### config.mk
export PLATFORM = asap7
export DESIGN_NAME = game_state_controller
export DESIGN_NICKNAME = d
export VERILOG_FILES = /design/src/rtl/game_state_controller.sv
export SDC_FILE = /design/constraint.sdc
export NUM_CORES = 1
export LEC_CHECK = 0
export BUFFER_PORTS_ARGS = -buffer_cell BUFx4_ASAP7_75t_R
export CAP_MARGIN = 30
export CORE_MARGIN = 1.5
export CORE_UTILIZATION = 64
export CORNER = WC
export DETAILED_ROUTE_END_ITERATION = 10
export HOLD_SLACK_MARGIN = 2.0
export PLACE_DENSITY_LB_ADDON = 0.05
export SLEW_MARGIN = 20
export SYNTH_ARGS = -nofsm -noshare
export SYNTH_HDL_FRONTEND = slang
export SYNTH_SLANG_ARGS = --single-unit
export TNS_END_PERCENT = 10
### constraint.sdc
# times in ps, capacitances in fF
create_clock -name vga_clock -period 1085 [get_ports vga_clock]
set_input_delay 54.25 -clock vga_clock [delete_from_list [all_inputs] [get_ports vga_clock]]
set_output_delay 54.25 -clock vga_clock [all_outputs]
set_load 1 [all_outputs]
### src/rtl/game_state_controller.sv
// game_state_controller: sequences title, play, death pause, respawn and game over around the Goomba lose flag
// Optional build macro: LOSE_FILTER_EN (lose must stay high LOSE_FILTER_CYCLES consecutive cycles to cost a life).
module game_state_controller #(
    parameter int unsigned START_LIVES        = 3,
    parameter int unsigned DEATH_CYCLES       = 25_000_000,
    parameter int unsigned RESPAWN_CYCLES     = 4,
    parameter int unsigned LOSE_FILTER_CYCLES = 3
) (
    input  logic       vga_clock,
    input  logic       reset,
    input  logic       lose,
    input  logic       start,
    output logic       mover_reset,
    output logic       freeze,
    output logic       game_over,
    output logic [2:0] lives,
    output logic [2:0] state,
    output logic [4:0] leds
);
    localparam logic [2:0] S_TITLE     = 3'd0;
    localparam logic [2:0] S_PLAYING   = 3'd1;
    localparam logic [2:0] S_DYING     = 3'd2;
    localparam logic [2:0] S_RESPAWN   = 3'd3;
    localparam logic [2:0] S_GAME_OVER = 3'd4;
    localparam logic [2:0] LIVES_INIT   = 3'(START_LIVES);
    localparam logic [31:0] DEATH_LAST   = 32'(DEATH_CYCLES - 1);
    localparam logic [31:0] RESPAWN_LAST = 32'(RESPAWN_CYCLES - 1);

    if (START_LIVES < 1 || START_LIVES > 7) begin : g_bad_start_lives
        $error("START_LIVES must be 1..7");
    end
    if (DEATH_CYCLES < 1 || RESPAWN_CYCLES < 1 || LOSE_FILTER_CYCLES < 1) begin : g_bad_cycles
        $error("cycle parameters must be at least 1");
    end

    logic [2:0]  state_q, state_d;
    logic [2:0]  lives_q, lives_d;
    logic [31:0] cnt_q, cnt_d;
    logic        start_prev_q;
    logic        mover_reset_q, mover_reset_d;
    logic        freeze_q, freeze_d;
    logic        game_over_q, game_over_d;
    logic        start_rise;
    logic        lose_hit;

    assign start_rise = start & ~start_prev_q;

`ifdef LOSE_FILTER_EN
    localparam logic [31:0] FILT_LAST = 32'(LOSE_FILTER_CYCLES - 1);
    logic [31:0] filt_q, filt_d;

    assign lose_hit = lose && (filt_q == FILT_LAST);

    // Count consecutive lose cycles while playing; any gap or non-playing cycle restarts the count
    always_comb begin
        filt_d = (state_q == S_PLAYING && lose && !lose_hit) ? filt_q + 32'd1 : 32'd0;
    end

    // Filter counter register
    always_ff @(posedge vga_clock or negedge reset) begin
        if (!reset) filt_q <= 32'd0;
        else        filt_q <= filt_d;
    end
`else
    assign lose_hit = lose;
`endif

    // State, lives, timer and registered outputs
    always_ff @(posedge vga_clock or negedge reset) begin
        if (!reset) begin
            state_q       <= S_TITLE;
            lives_q       <= LIVES_INIT;
            cnt_q         <= 32'd0;
            start_prev_q  <= 1'b1;
            mover_reset_q <= 1'b1;
            freeze_q      <= 1'b1;
            game_over_q   <= 1'b0;
        end else begin
            state_q       <= state_d;
            lives_q       <= lives_d;
            cnt_q         <= cnt_d;
            start_prev_q  <= start;
            mover_reset_q <= mover_reset_d;
            freeze_q      <= freeze_d;
            game_over_q   <= game_over_d;
        end
    end

    // Next state, life accounting and pause/respawn timing
    always_comb begin
        state_d = state_q;
        lives_d = lives_q;
        cnt_d   = cnt_q;
        case (state_q)
            S_TITLE: begin
                cnt_d = 32'd0;
                if (start_rise) state_d = S_PLAYING;
            end
            S_PLAYING: begin
                cnt_d = 32'd0;
                if (lose_hit) begin
                    state_d = S_DYING;
                    lives_d = (lives_q == 3'd0) ? 3'd0 : lives_q - 3'd1;
                end
            end
            S_DYING: begin
                cnt_d = (cnt_q == DEATH_LAST) ? 32'd0 : cnt_q + 32'd1;
                if (cnt_q == DEATH_LAST) state_d = (lives_q == 3'd0) ? S_GAME_OVER : S_RESPAWN;
            end
            S_RESPAWN: begin
                cnt_d = (cnt_q == RESPAWN_LAST) ? 32'd0 : cnt_q + 32'd1;
                if (cnt_q == RESPAWN_LAST) state_d = S_PLAYING;
            end
            S_GAME_OVER: begin
                cnt_d = 32'd0;
                if (start_rise) begin
                    state_d = S_TITLE;
                    lives_d = LIVES_INIT;
                end
            end
            default: begin
                state_d = S_TITLE;
                cnt_d   = 32'd0;
            end
        endcase
    end

    // Moore outputs decoded from the next state so they land in the same cycle as the state change
    always_comb begin
        mover_reset_d = (state_d == S_TITLE) || (state_d == S_RESPAWN);
        freeze_d      = state_d != S_PLAYING;
        game_over_d   = state_d == S_GAME_OVER;
    end

    assign mover_reset = mover_reset_q;
    assign freeze      = freeze_q;
    assign game_over   = game_over_q;
    assign lives       = lives_q;
    assign state       = state_q;
    assign leds        = {lives_q[1:0], state_q};
endmodule

## Yosys cells after proc, flatten, opt, wreduce, memory -nomap -nowiden

Index checks and enable logic that the tools add are counted.

- Reduce and logical (&&, ||, !) cells: 6
- Equality and inequality tests: 11
- Muxes and demuxes: 14
- Add/sub/neg operators: 2
- Bitwise gates (word level): 2

Operators with widths:

| kind | number |
|---|---|
| $mux 32 | 2 |
| $pmux 32 s2 | 1 |
| $add 32x1->32 const B | 1 |
| $eq 32x2->1 const B | 1 |
| $eq 32x25->1 const B | 1 |
| $mux 3 | 9 |
| $pmux 3 s5 | 1 |
| $eq 3x2->1 const B | 3 |
| $logic_not 3->1 | 3 |
| $eq 3x3->1 const B | 2 |
| $pmux 3 s2 | 1 |
| $ne 2x2->1 const B | 2 |
| $eq 3x1->1 const B | 1 |
| $ne 3x1->1 const B | 1 |
| $reduce_and 3->1 | 1 |
| $sub 3x1->3 const B | 1 |
| $reduce_bool 2->1 | 1 |
| $and 1x1->1 | 1 |
| $logic_or 1x1->1 | 1 |
| $not 1->1 | 1 |

- Word-level logic and storage cells: 42
- Bits in registers: 42
- Output and inout bits: 14

## Longest topological paths before layout

Gate-level depths: netlist of run 1.

- Depth in word-level cells: 6
- Mapped depth: 7
- Gate-level depth less buffers: 5

## Least setup slack after synthesis of run 1

Ideal clock, no wire load.

- Path type: reg-to-reg
- From: register cnt_q[1]
- To: register cnt_q[30]
- Buffers on the path: 2
- Data arrival time: 470.4 ps
- Setup slack: 582.2 ps
- Clock period less this slack: 502.8 ps
- Setup time: 32.5 ps
- Cell stages (with the launch flop): 8
- Required time: 1052.5 ps
- Cells stage by stage: DFFASRHQNx1 > OR5x1 > OR4x1 > BUFx6f > OR3x2 > OAI21x1 > OA211x2 > BUFx6f

- Word-level cells in the longest chain between the ends: 3

RTL lines:

| what | RTL line | source |
|---|---|---|
| start: declaration | 38 | `logic [31:0] cnt_q, cnt_d;` |
| start signal: assignment | 81 | `cnt_q <= cnt_d;` |
| $add 32x1->32, or another cell as far along | 107, 111 |  |
| $mux 32 (on tied branches) | 111, 107 |  |
| $pmux 32 s2 (*) | 94 | `case (state_q)` |
| via cnt_d[30] | 38 |  |

Mark *: on every way through the listed nets, which the timed path passes. The rest lies on a longest branch.
A chain may end at the register's enable or synchronous reset.

## Worst setup path after layout of run 1

- From: register cnt_q[1]
- To: register cnt_q[29]

Same word-level chain as after synthesis.

==> results of run 1 <==
[state kept, by name, summed over array words and instances (netlist names)]
register,flops
game_over,1
mover_reset,1
freeze,1
lives,3
cnt_q,32
start_prev_q,1
state,2
[cell type report]
| cell class | instances | share of cell area (%) |
|---|---|---|
| sequential | 41 | 42.86 |
| multi-input combinational | 139 | 39.53 |
| timing repair buffer | 21 | 5.589 |
| tie | 41 | 4.946 |
| tap | 50 | 4.021 |
| clock buffer | 6 | 1.568 |
| inverter | 9 | 1.086 |
| clock inverter | 2 | 0.4021 |
[cells in the mapped netlist (4+ instances only)]
cell type,number
DFFASRHQNx1,41
AND3x1,23
OR3x1,16
NAND2x1,14
OAI21x1,13
AND2x2,12
BUFx2,10
OR4x1,10
INVx1,9
XOR2x2,8
AND4x1,7
AO21x1,6
OR2x2,6
OA211x2,4
[cells in the final DEF, fill, tap and decap left out]
cell type | synthesis | routed
INVx1 | 9 | 9
OA211x2 | 4 | 4
OR5x1 | 2 | 2
NAND2x1 | 14 | 14
TIEHIx1 | 1 | 41
AND5x1 | 2 | 2
AND3x2 | 3 | 3
BUFx2 | 10 | 9
OAI21x1 | 13 | 13
OR4x1 | 10 | 10
OA221x2 | 1 | 1
NOR2x1 | 3 | 3
AND2x2 | 12 | 12
OR3x1 | 16 | 16
AOI21x1 | 2 | 2
AO32x1 | 1 | 1
AND3x1 | 23 | 23
OR2x2 | 6 | 6
AND4x1 | 7 | 7
BUFx4 | 0 | 17
INVx3 | 0 | 2
AO33x2 | 1 | 1
OA21x2 | 1 | 1
OR3x2 | 1 | 1
XOR2x2 | 8 | 8
AND5x2 | 1 | 1
BUFx10 | 0 | 1
DFFASRHQNx1 | 41 | 41
AOI211x1 | 1 | 1
AO21x1 | 6 | 6
NOR3x1 | 1 | 1
[cell families (layout without fill, tap and decap cells)]
kind of cell | Yosys count | in the layout | synth area share, %
AO/OA/AOI/OAI | 30 | 30 | 11.10
AND/OR/NAND/NOR | 101 | 101 | 30.12
other | 1 | 41 | 0.1382
XOR/XNOR | 8 | 8 | 4.053
buffers and inverters | 24 | 38 | 5.481
flip-flops | 41 | 41 | 49.10
[report_power, final]
group          leakage [nW]  switching [mW]  internal, mW
registers              80.6         0.00532        0.0288
logic                   277          0.0150        0.0158
clock network          11.1          0.0111       0.00737
[layer usage]
metal  vias to the layer above  GRT usage (%)
M7                           -              0
M6                           0              0
M5                           0          2.099
M4                          21          1.865
M3                         147          12.54
M2                        1163          14.69
M1                         789              -
[per-stage QoR]
step                instances  instance area (µm²)  power (mW)  util [%]  hold WS (ps)
CTS                       308                36.19     0.08434     76.37         2.087
global placement          298                35.33     0.06581     74.55         75.84
detailed placement        298                35.33     0.06597     74.55         75.82
global route              309                36.26     0.08734     76.52         11.72
floorplan                 245                33.40     0.05691         -         11.41
finish                    309                36.26     0.08386     76.52         12.17
[what timing repair did]
action / 4_1_cts / 5_1_grt
setup buffers: 0 / 0
hold buffers: 2 / 1
endpoints found under the hold margin: 37 / 1
[how the worst max path moves through the flow]
stage,slack [ps],to,startpoint,cells after the start
6_report,499,cnt_q[29],cnt_q[1],5
5_1_grt,485,cnt_q[29],cnt_q[1],5
4_1_cts,502,cnt_q[29],cnt_q[1],5
3_5_place_dp,510,cnt_q[29],cnt_q[1],5
3_3_place_gp,515,cnt_q[29],cnt_q[1],5
2_1_floorplan,582,cnt_q[30],cnt_q[1],7
==> metrics.md, run 1 <==
| Metric | Value |
|---|---|
| Max VDD drop | 0.8013 mV |
| Setup violators final | 0 |
| Net count, final | between 200 and 300 |
| Top FF cell, synth | DFFASRHQNx1 |
| Placer Congestion | 0.5315 |
| Wire length on M4 | 50 µm |
| Reg area | 15.54 µm² |
| Critical Path AT | 641 ps |
| Max incr delay on CP | 138 ps |
| Post-synthesis sequential area ratio | around 49% |
| Synth unique cells | 30 |
| Crit-path max FO | 18 |
| Post-Syn Area | 31.65 µm² |
| Area of the multi-input gates | roughly 14 µm² |
| Core area | 47.39 µm² |
| Ys async rst share | 100.0% |
| Fillers | 245 |
| CP Capture Type | flip-flop |
| PortBufs | 17 |
| Detail Placement HPWL | 372.9 µm |
| Top sig layer | M5 |
| Family with the most delay on the worst path | simple AND/OR/NAND/NOR gates |
| CTS max path bufs | 2 |
| CP max stage cell | OR4x1 |
| Clk slew on worst S/H paths | 58 ps |
| Synth top area cells | DFFASRHQNx1, AND3x1, OAI21x1 |
| Die Width | 10.03 µm |
| Area grow syn2layout | 14.56% |
| M2 WL | 182 µm |
| Share of cells above drive strength 1 | 25.87% |
| Leading area contributor after synthesis | DFFASRHQNx1 |
| Setup Skew | 8.609 ps |
| Final WL | 500 µm |
| Reg2Reg Setup Slack | 499 ps |
| Global-route wire length before repair | 843 µm |
| Crit-path cells | OR5x1 -> OR4x1 -> OR3x2 -> XOR2x2 -> AND2x2 |
| Reg-to-reg startpoint | cnt_q[1] |
| Die height | roughly 10 µm |
| Final period util | 54.05% |
| H-Tree Depth | 2 |
| First-pass DRT Iterations | 3 |
| Min-Delay Path Class | input port to async pin |
| Die area | 100.6 µm² |
| Status | complete, no violations |
| Row cnt | 25 |
| Tmin final | 586.5 ps |
| Reg-to-Reg End | cnt_q[29] |
| DP Worst Slack | 509.5 ps |
| Startpoint Class | flip-flop |
| Largest net degree at the start of global routing | 42 |
| Worst r2r path cells | 5 |
| Max-cap violations | 0 |
| Slew @ Worst Pin | approximately 210 ps |
| GR Overflow Total | 0 |
| Via density per instance | 6.861 |
| Setup_tns | 0 ps |
| Crit Path Class | flip-flop to flip-flop |
| Post-cts resize count | 0 |
| Initial DRC Count | 62 |
| Number of antenna diodes | 0 |
| Final ANT Viol Nets | 0 |
| Starting Density | between 60% and 70% |
| DR vias | 2120 |
| Synth top area share | slightly below 50% |
| Final setup margin | between 400 and 500 ps |
| CTS tree | built |
| CTS Sinks | 41 |
| WL per Instance | between 1.5 and 2 µm |
| FMAX | 1.705 GHz |
| IO Pins | 18 |
| Synth Warn # | 1 |
| Count of final hold-check violations | 0 |
| Max_slew headroom | 34.80% |
| RSZ-0062 raised after global routing | false |
| Critical path buffers and inverters | 0 |
| PwrDens | 2313 nW/µm² |
| WP data required | between 1000 and 1500 ps |
| Clock Tree Root | BUFx2 |
| CTS Buf Count | 5 |
| FF+latch count, synth | between 40 and 50 |
| Final Slew Violations | 0 |
| M3 WL post-DR | 251 µm |
| Clock latency on the worst-skew pair | 80 ps |
| Mapped Cells | 205 |
| Leakage | 368.9 nW |
| DRC violations left | 0 |
| Vias in the first global route | ~1.9k |
| Syn avg cell area | about 0.15 µm² |
| Total GRT Usage | 6.398% |
Power figures use the tool's default switching activity.
==> run 2, diff against run 1 <==
CORE_UTILIZATION = 54   (was 64)
clock period = 526 ps   (was 1085 ps; I/O delays follow)
==> run 2 against run 1 <==
Design area increased by 5.3%. Global-route usage about the same. Via count increased by 3.2%. Clock skew increased by 0.21 ps. Clock power increased to 2.5 times the previous value. Non-clock buffer count increased by 19. Sequential power increased by 96%. Critical path type unchanged. Critical endpoint unchanged. Largest power group is now combinational cells.
==> metrics.md, run 2 (synthesis results as in run 1) <==
| Metric | Value |
|---|---|
| Setup Skew | 8.817 ps (+0.2075 ps) |
| Share of cells above drive strength 1 | 30.94% (+5.1 points) |
| Most frequent cells in the layout | DFFASRHQNx1, TIEHIx1, BUFx2 |
| Max-cap violations | 0 (unchanged) |
| Hold Buf Count CTS | 7 (+5) |
| WHS | 16.37 ps (+4.198 ps) |
| IO Pins | 18 (unchanged) |
| Detail Placement HPWL | 410.7 µm (+10%) |
| Most flops, register | cnt_q |
| Clock Tree Root | BUFx2 |
| CTS Sinks | 41 (unchanged) |
| Min-Delay Path Class | input port to flip-flop |
| Status | complete, no violations |
| Crit-path max FO | 13 (-5) |
| Number of flip-flops in the largest register | 32 (unchanged) |
| PortBufs | 17 (unchanged) |
| Max VDD drop | 1.335 mV (+67%) |
| Tmin final | 495.7 ps (-90.77 ps) |
| Starting Density | 57.03% (-9.8 points) |
| Hold Path End | state[0] |
| Die height | 10.66 µm (+6.2%) |
| Die area | 113.6 µm² (+13%) |
| Initial DRC Count | 57 (-8.1%) |
| Clock latency on the worst-skew pair | 81 ps (about the same) |
| Final setup margin | 30.29 ps (-468.2 ps) |
| CTS tree | built |
| CTS Buf Count | 5 (unchanged) |
| GR Overflow Total | 0 (unchanged) |
| Leakage | 402.2 nW (+9.0%) |
| Critical Path AT | 552 ps (-89 ps) |
| Vias in the first global route | 2004 (+6.5%) |
| PwrDens | 4910 nW/µm² (+110%) |
| CTS max path bufs | 2 (unchanged) |
| Core area | 55.51 µm² (+17%) |
| Die Width | 10.66 µm (+6.2%) |
| Row cnt | 27 (+8.0%) |
| Final WL | 564 µm (+13%) |
| Crit Path Class | flip-flop to flip-flop |
| DP Worst Slack | 38.68 ps (-470.8 ps) |
| RSZ-0062 raised after global routing | false |
| Post-CTS Setup Bufs | 0 (unchanged) |
| Max_slew headroom | 68.78% (+34 points) |
| First-pass DRT Iterations | 4 (+1) |
| WL per Instance | 1.699 µm (+5.0%) |
| Net count, final | 281 (+7.3%) |
| Largest net degree at the start of global routing | 37 (-12%) |
| Post-cts resize count | 0 (unchanged) |
| Hold Path Depth | 4 |
| Area grow syn2layout | 20.68% |
| Via density per instance | 6.587 (-4.0%) |
| FMAX | 2.017 GHz (+18%) |
| Setup violators final | 0 (unchanged) |
| WP data required | 583 ps (-557 ps) |
| Startpoint Class | flip-flop |
| Setup_tns | 0 ps (unchanged) |
| DR vias | 2187 (+3.2%) |
| CP Capture Type | flip-flop |
| Count of final hold-check violations | 0 (unchanged) |
| Reg-to-Reg End | cnt_q[29] |
| Reg2Reg Setup Slack | 30 ps (-468 ps) |
| Global-route wire length before repair | 939 µm (+11%) |
| Slew @ Worst Pin | 99.90 ps (-108.7 ps) |
| Reg-to-reg startpoint | cnt_q[4] |
| Hold Path Origin | lose |
| DRC violations left | 0 (unchanged) |
| Final period util | 94.24% (+40 points) |
| H-Tree Depth | 2 (unchanged) |
| Final ANT Viol Nets | 0 (unchanged) |
| Crit path from | cnt_q[4] |
| Placer Congestion | 0.5356 (+0.77%) |
| Final Slew Violations | 0 (unchanged) |
| Number of antenna diodes | 0 (unchanged) |
| Total GRT Usage | 6.392% (-0.0069 points) |
| Worst r2r path cells | 6 (+1) |
| Clk slew on worst S/H paths | 58 ps (about the same) |
-- run 2: cell count changes in the layout (fill, tap and decap cells not counted), sizes merged --
| cell | delta |
|---|---|
| BUF | +21 |
| INV | -2 |
-- run 2: cell type report --
type                       count  area [µm²]
fill                         302       17.31
sequential                    41       15.54
multi-input combinational    139       14.33
timing repair buffer          40       3.645
tie                           41       1.793
tap                           54       1.575
clock buffer                   8      0.9185
inverter                       9      0.3937
-- run 2: worst max-delay path: stages (launching register included) --
cell and delay [ps]:
DFFASRHQNx1 115, OR5x1 80, OR4x1 67, BUFx3 49, OR3x2 74, XOR2x2 57
AND2x2 28
-- run 2: stage by stage --
step           instance area (µm²)  cells  util, %  total power [mW]
6_report                     38.20    332    68.82            0.1876
5_1_grt                      38.20    332    68.82            0.1948
4_1_cts                      37.78    329    68.06            0.1876
3_3_place_gp                 36.35    314    65.48            0.1406
2_1_floorplan                33.40    245        -            0.1170
3_5_place_dp                 36.35    314    65.48            0.1414
-- run 2: report_power, final --
group | switching, mW | leakage [nW] | internal (mW)
sequential | 0.00754 | 80.6 | 0.0594
clock | 0.0229 | 15.6 | 0.0238
combinational | 0.0366 | 306 | 0.0370
total | 0.0670 | 402 | 0.120
-- run 2: metal layers --
metal / track usage, % / part of all wire (%) / up-vias / routed length, µm
M4: 1.756 / 7.8 / 15 / 44
M6: 0 / 0 / 0 / 0
M1: - / - / 827 / -
M7: 0 / 0 / - / 0
M5: 1.778 / 2.3 / 0 / 13
M3: 12.93 / 51 / 129 / 286
M2: 14.61 / 39 / 1216 / 219
-- run 2: worst max-delay path by stage --
stage                     cells past startpoint         to  slack (ps)
after floorplan                               7  cnt_q[30]          23
after global placement                        6  cnt_q[29]          47
after detailed placement                      6  cnt_q[29]          39
after CTS                                     6  cnt_q[29]          30
after global routing                          6  cnt_q[29]          17
final                                         6  cnt_q[29]          30
==> run 3, diff against run 2 <==
ABC_AREA = 1   (was not set)
CORE_UTILIZATION = 55   (was 54)
GPL_TIMING_DRIVEN = 0   (was not set)
REMOVE_ABC_BUFFERS = 1   (was not set)
==> run 3 against run 2 <==
Register-to-register slack got worse by 8 ps. Synthesized cell count rose by 38%. Setup slack got worse by 8.1 ps. Synthesized area rose by 22%. Final cell count rose by 32%. Worst hold slack got worse by 6.6 ps. Sequential cell count did not move. Largest cell class is now multi-input combinational cells. Design area rose by 23%. Clock skew rose by 3.0 ps. Via count rose by 22%.
==> metrics.md, run 3 <==
| Metric | Value |
|---|---|
| Mapped Cells | 282 (+38%) |
| Post-Syn Area | 38.71 µm² (+22%) |
| Reg-to-Reg End | cnt_q[11] |
| Synth Warn # | 1 (unchanged) |
| Count of final hold-check violations | 0 (unchanged) |
| Clk slew on worst S/H paths | 63 ps (+5 ps) |
| Tmin final | 503.8 ps (+8.070 ps) |
| CP Capture Type | flip-flop |
| Reg-to-reg startpoint | cnt_q[4] |
| Post-Place Cells | 393 (+25%) |
| WP data required | 573 ps (-10 ps) |
| Die area | 129.7 µm² (+14%) |
| Clock latency on the worst-skew pair | 82 ps (about the same) |
| Most frequent cells in the layout | DFFASRHQNx1, TIEHIx1, BUFx2 |
| Slew @ Worst Pin | 99.79 ps (-0.1091 ps) |
| FF+latch count, synth | 41 (unchanged) |
| Non-filler cells, final | 437 (+32%) |
| CTS Buf Count | 5 (unchanged) |
| Fillers | 380 (+26%) |
| Final WL | 683 µm (+21%) |
| Comb power frac | 49.8% (+10 points) |
| Startpoint Class | flip-flop |
| Setup Skew | 11.78 ps (+2.966 ps) |
| Starting Density | 57.10% (+0.071 points) |
| Hold Path Origin | lose |
| Final Slew Violations | 0 (unchanged) |
| Critical Path Sink | cnt_q[11] |
| Sw Pwr | 85.73 µW (+28%) |
| Detail Placement HPWL | 504.5 µm (+23%) |
| First-pass DRT Iterations | 3 (-1) |
| WL per Instance | 1.563 µm (-8.0%) |
| Synth top area share | 40.15% (-9.0 points) |
| Row cnt | 30 (+11%) |
| Switching part of the total | 42.54% (+6.8 points) |
| Final ANT Viol Nets | 0 (unchanged) |
| Area of the multi-input gates | 20.24 µm² (+41%) |
| CTS tree | built |
| Largest net degree at the start of global routing | 37 (unchanged) |
| Post-synthesis sequential area ratio | 40.15% (-9.0 points) |
| Worst r2r path cells | 10 (+4) |
| Critical Path AT | 551 ps (-2 ps) |
| Reg2Reg Setup Slack | 22 ps (-8 ps) |
| Max-cap violations | 0 (unchanged) |
| Internal power | 115.3 µW (-4.1%) |
| Leakage | 507.7 nW (+26%) |
| Die Width | 11.39 µm (+6.9%) |
| DP Worst Slack | -64.96 ps (-103.6 ps) |
| Final period util | 95.78% (+1.5 points) |
| Total GRT Usage | 6.677% (+0.29 points) |
| Placer Congestion | 0.5311 (-0.84%) |
| Status | complete, no violations |
| Layout Utilization | 69.29% (+0.47 points) |
| Reg area | 15.54 µm² (unchanged) |
| Ys async rst share | 100.0% (unchanged) |
| WHS | 9.781 ps (-6.585 ps) |
| H-Tree Depth | 2 (unchanged) |
| Post-DP Area | 43.33 µm² (+19%) |
| Share of cells above drive strength 1 | 31.30% (+0.36 points) |
| Crit Path Class | flip-flop to flip-flop |
| Crit-path max FO | 11 (-2) |
| Area grow syn2layout | 21.36% |
| RSZ-0062 raised after global routing | false |
| Commonest cells in the netlist | DFFASRHQNx1, INVx1, NOR2x1 |
| PwrDens | 4290 nW/µm² (-13%) |
| Count leader, synth | DFFASRHQNx1 |
| Min-Delay Path Class | input port to flip-flop |
| Initial DRC Count | 91 (+60%) |
| PortBufs | 17 (unchanged) |
| Setup violators final | 0 (unchanged) |
| Global-route wire length before repair | 1094 µm (+17%) |
| CTS Sinks | 41 (unchanged) |
| Clock share of power | 18.9% (-6.0 points) |
| Synth top area cells | DFFASRHQNx1, NOR2x1, AND2x2 |
| Final setup margin | 22.22 ps (-8.070 ps) |
| Max VDD drop | 1.620 mV (+21%) |
| CTS max path bufs | 2 (unchanged) |
| Setup_tns | 0 ps (unchanged) |
| Synth unique cells | 33 (+10%) |
| GR Overflow Total | 0 (unchanged) |
| Top FF cell, synth | DFFASRHQNx1 |
| Clock Tree Root | BUFx2 |
| DR vias | 2674 (+22%) |
| Core area | 67.80 µm² (+22%) |
| Max_slew headroom | 68.82% (about the same) |
| Leading area contributor after synthesis | DFFASRHQNx1 |
| Vias in the first global route | 2345 (+17%) |
| Crit path from | cnt_q[4] |
| Number of flip-flops in the largest register | 32 (unchanged) |
| FMAX | 1.985 GHz (-1.6%) |
| Net count, final | 380 (+35%) |
| Pwr Total | 201.5 µW (+7.4%) |
| Flop pwr share | 31.4% (-4.3 points) |
| Most flops, register | cnt_q |
| DRC violations left | 0 (unchanged) |
| Number of antenna diodes | 0 (unchanged) |
| Die height | 11.39 µm (+6.9%) |
| Via density per instance | 6.119 (-7.1%) |
| Syn avg cell area | 0.1373 µm² (-11%) |
| IO Pins | 18 (unchanged) |
| Final Instance Area | 46.98 µm² (+23%) |
==> run 3: cell types whose count changed after synthesis, sizes merged, moves of 6 or more <==
cell,change
OR3,-13
NOR2,+32
NAND3,+11
OR2,-6
AOI21,+6
NOR3,+8
BUF,-6
NAND2,+10
OR4,-9
AND2,+18
INV,+33
==> run 3: how the worst min path moves through the flow <==
stage	endpoint	slack, ps	depth (start not counted)
floorplan	freeze	-17	0
detailed placement	start_prev_q	46	1
global placement	start_prev_q	46	1
CTS	state[0]	9	4
global route	state[0]	8	4
finish	state[0]	10	4
==> run 3: what timing repair did <==
action	CTS	global route
resized for setup	1	3
endpoints found under the hold margin	42	0
setup buffers	6	20
setup endpoints to repair	17	11
pin swaps	1	2
hold buffers	8	0
==> run 3: cell families (layout without fill, tap and decap cells) <==
family | Yosys count | in the layout | synth area share (%)
AOI/OAI and AO/OA | 35 | 35 | 9.981
DFF | 41 | 41 | 40.15
buffers and inverters | 51 | 106 | 7.458
xor gates and xnor gates | 7 | 7 | 2.900
and+or+nand+nor | 147 | 147 | 39.40
other | 1 | 41 | 0.1130
==> run 3: critical path: stages, from the launching register on <==
cell,delay [ps]
DFFASRHQNx1,121
NOR2x1,50
AND3x1,44
NAND3x2,24
NOR3x1,31
OAI21x1,33
BUFx6f,38
BUFx6f,32
BUFx4f,36
INVx6,24
AOI211x1,29
==> run 3: power by group through the flow <==
stage | logic (mW) | clock network (mW) | registers, mW
after floorplan | 0.0607 | 0 | 0.0644
after global placement | 0.0869 | 0 | 0.0652
after detailed placement | 0.0944 | 0 | 0.0653
after CTS | 0.0987 | 0.0388 | 0.0632
after global routing | 0.106 | 0.0405 | 0.0639
final | 0.100 | 0.0381 | 0.0632
==> run 3: area by class of cell <==
type,count,area share [%]
Inverter,42,4.128
Timing Repair Buffer,56,10.71
Clock inverter,1,0.1552
Sequential cell,41,33.09
Multi-Input combinational cell,189,43.08
Tie cell,41,3.818
Tap cell,60,3.724
Clock buffer,7,1.304
==> run 3: routing by layer <==
metal  routed length (µm)  vias up  global-route usage (%)
M7                      0        -                       0
M6                      0        0                       0
M5                     13        0                   1.509
M4                     56       15                   1.619
M3                    351      136                   13.80
M2                    262     1478                   15.48
M1                      -     1045                       -
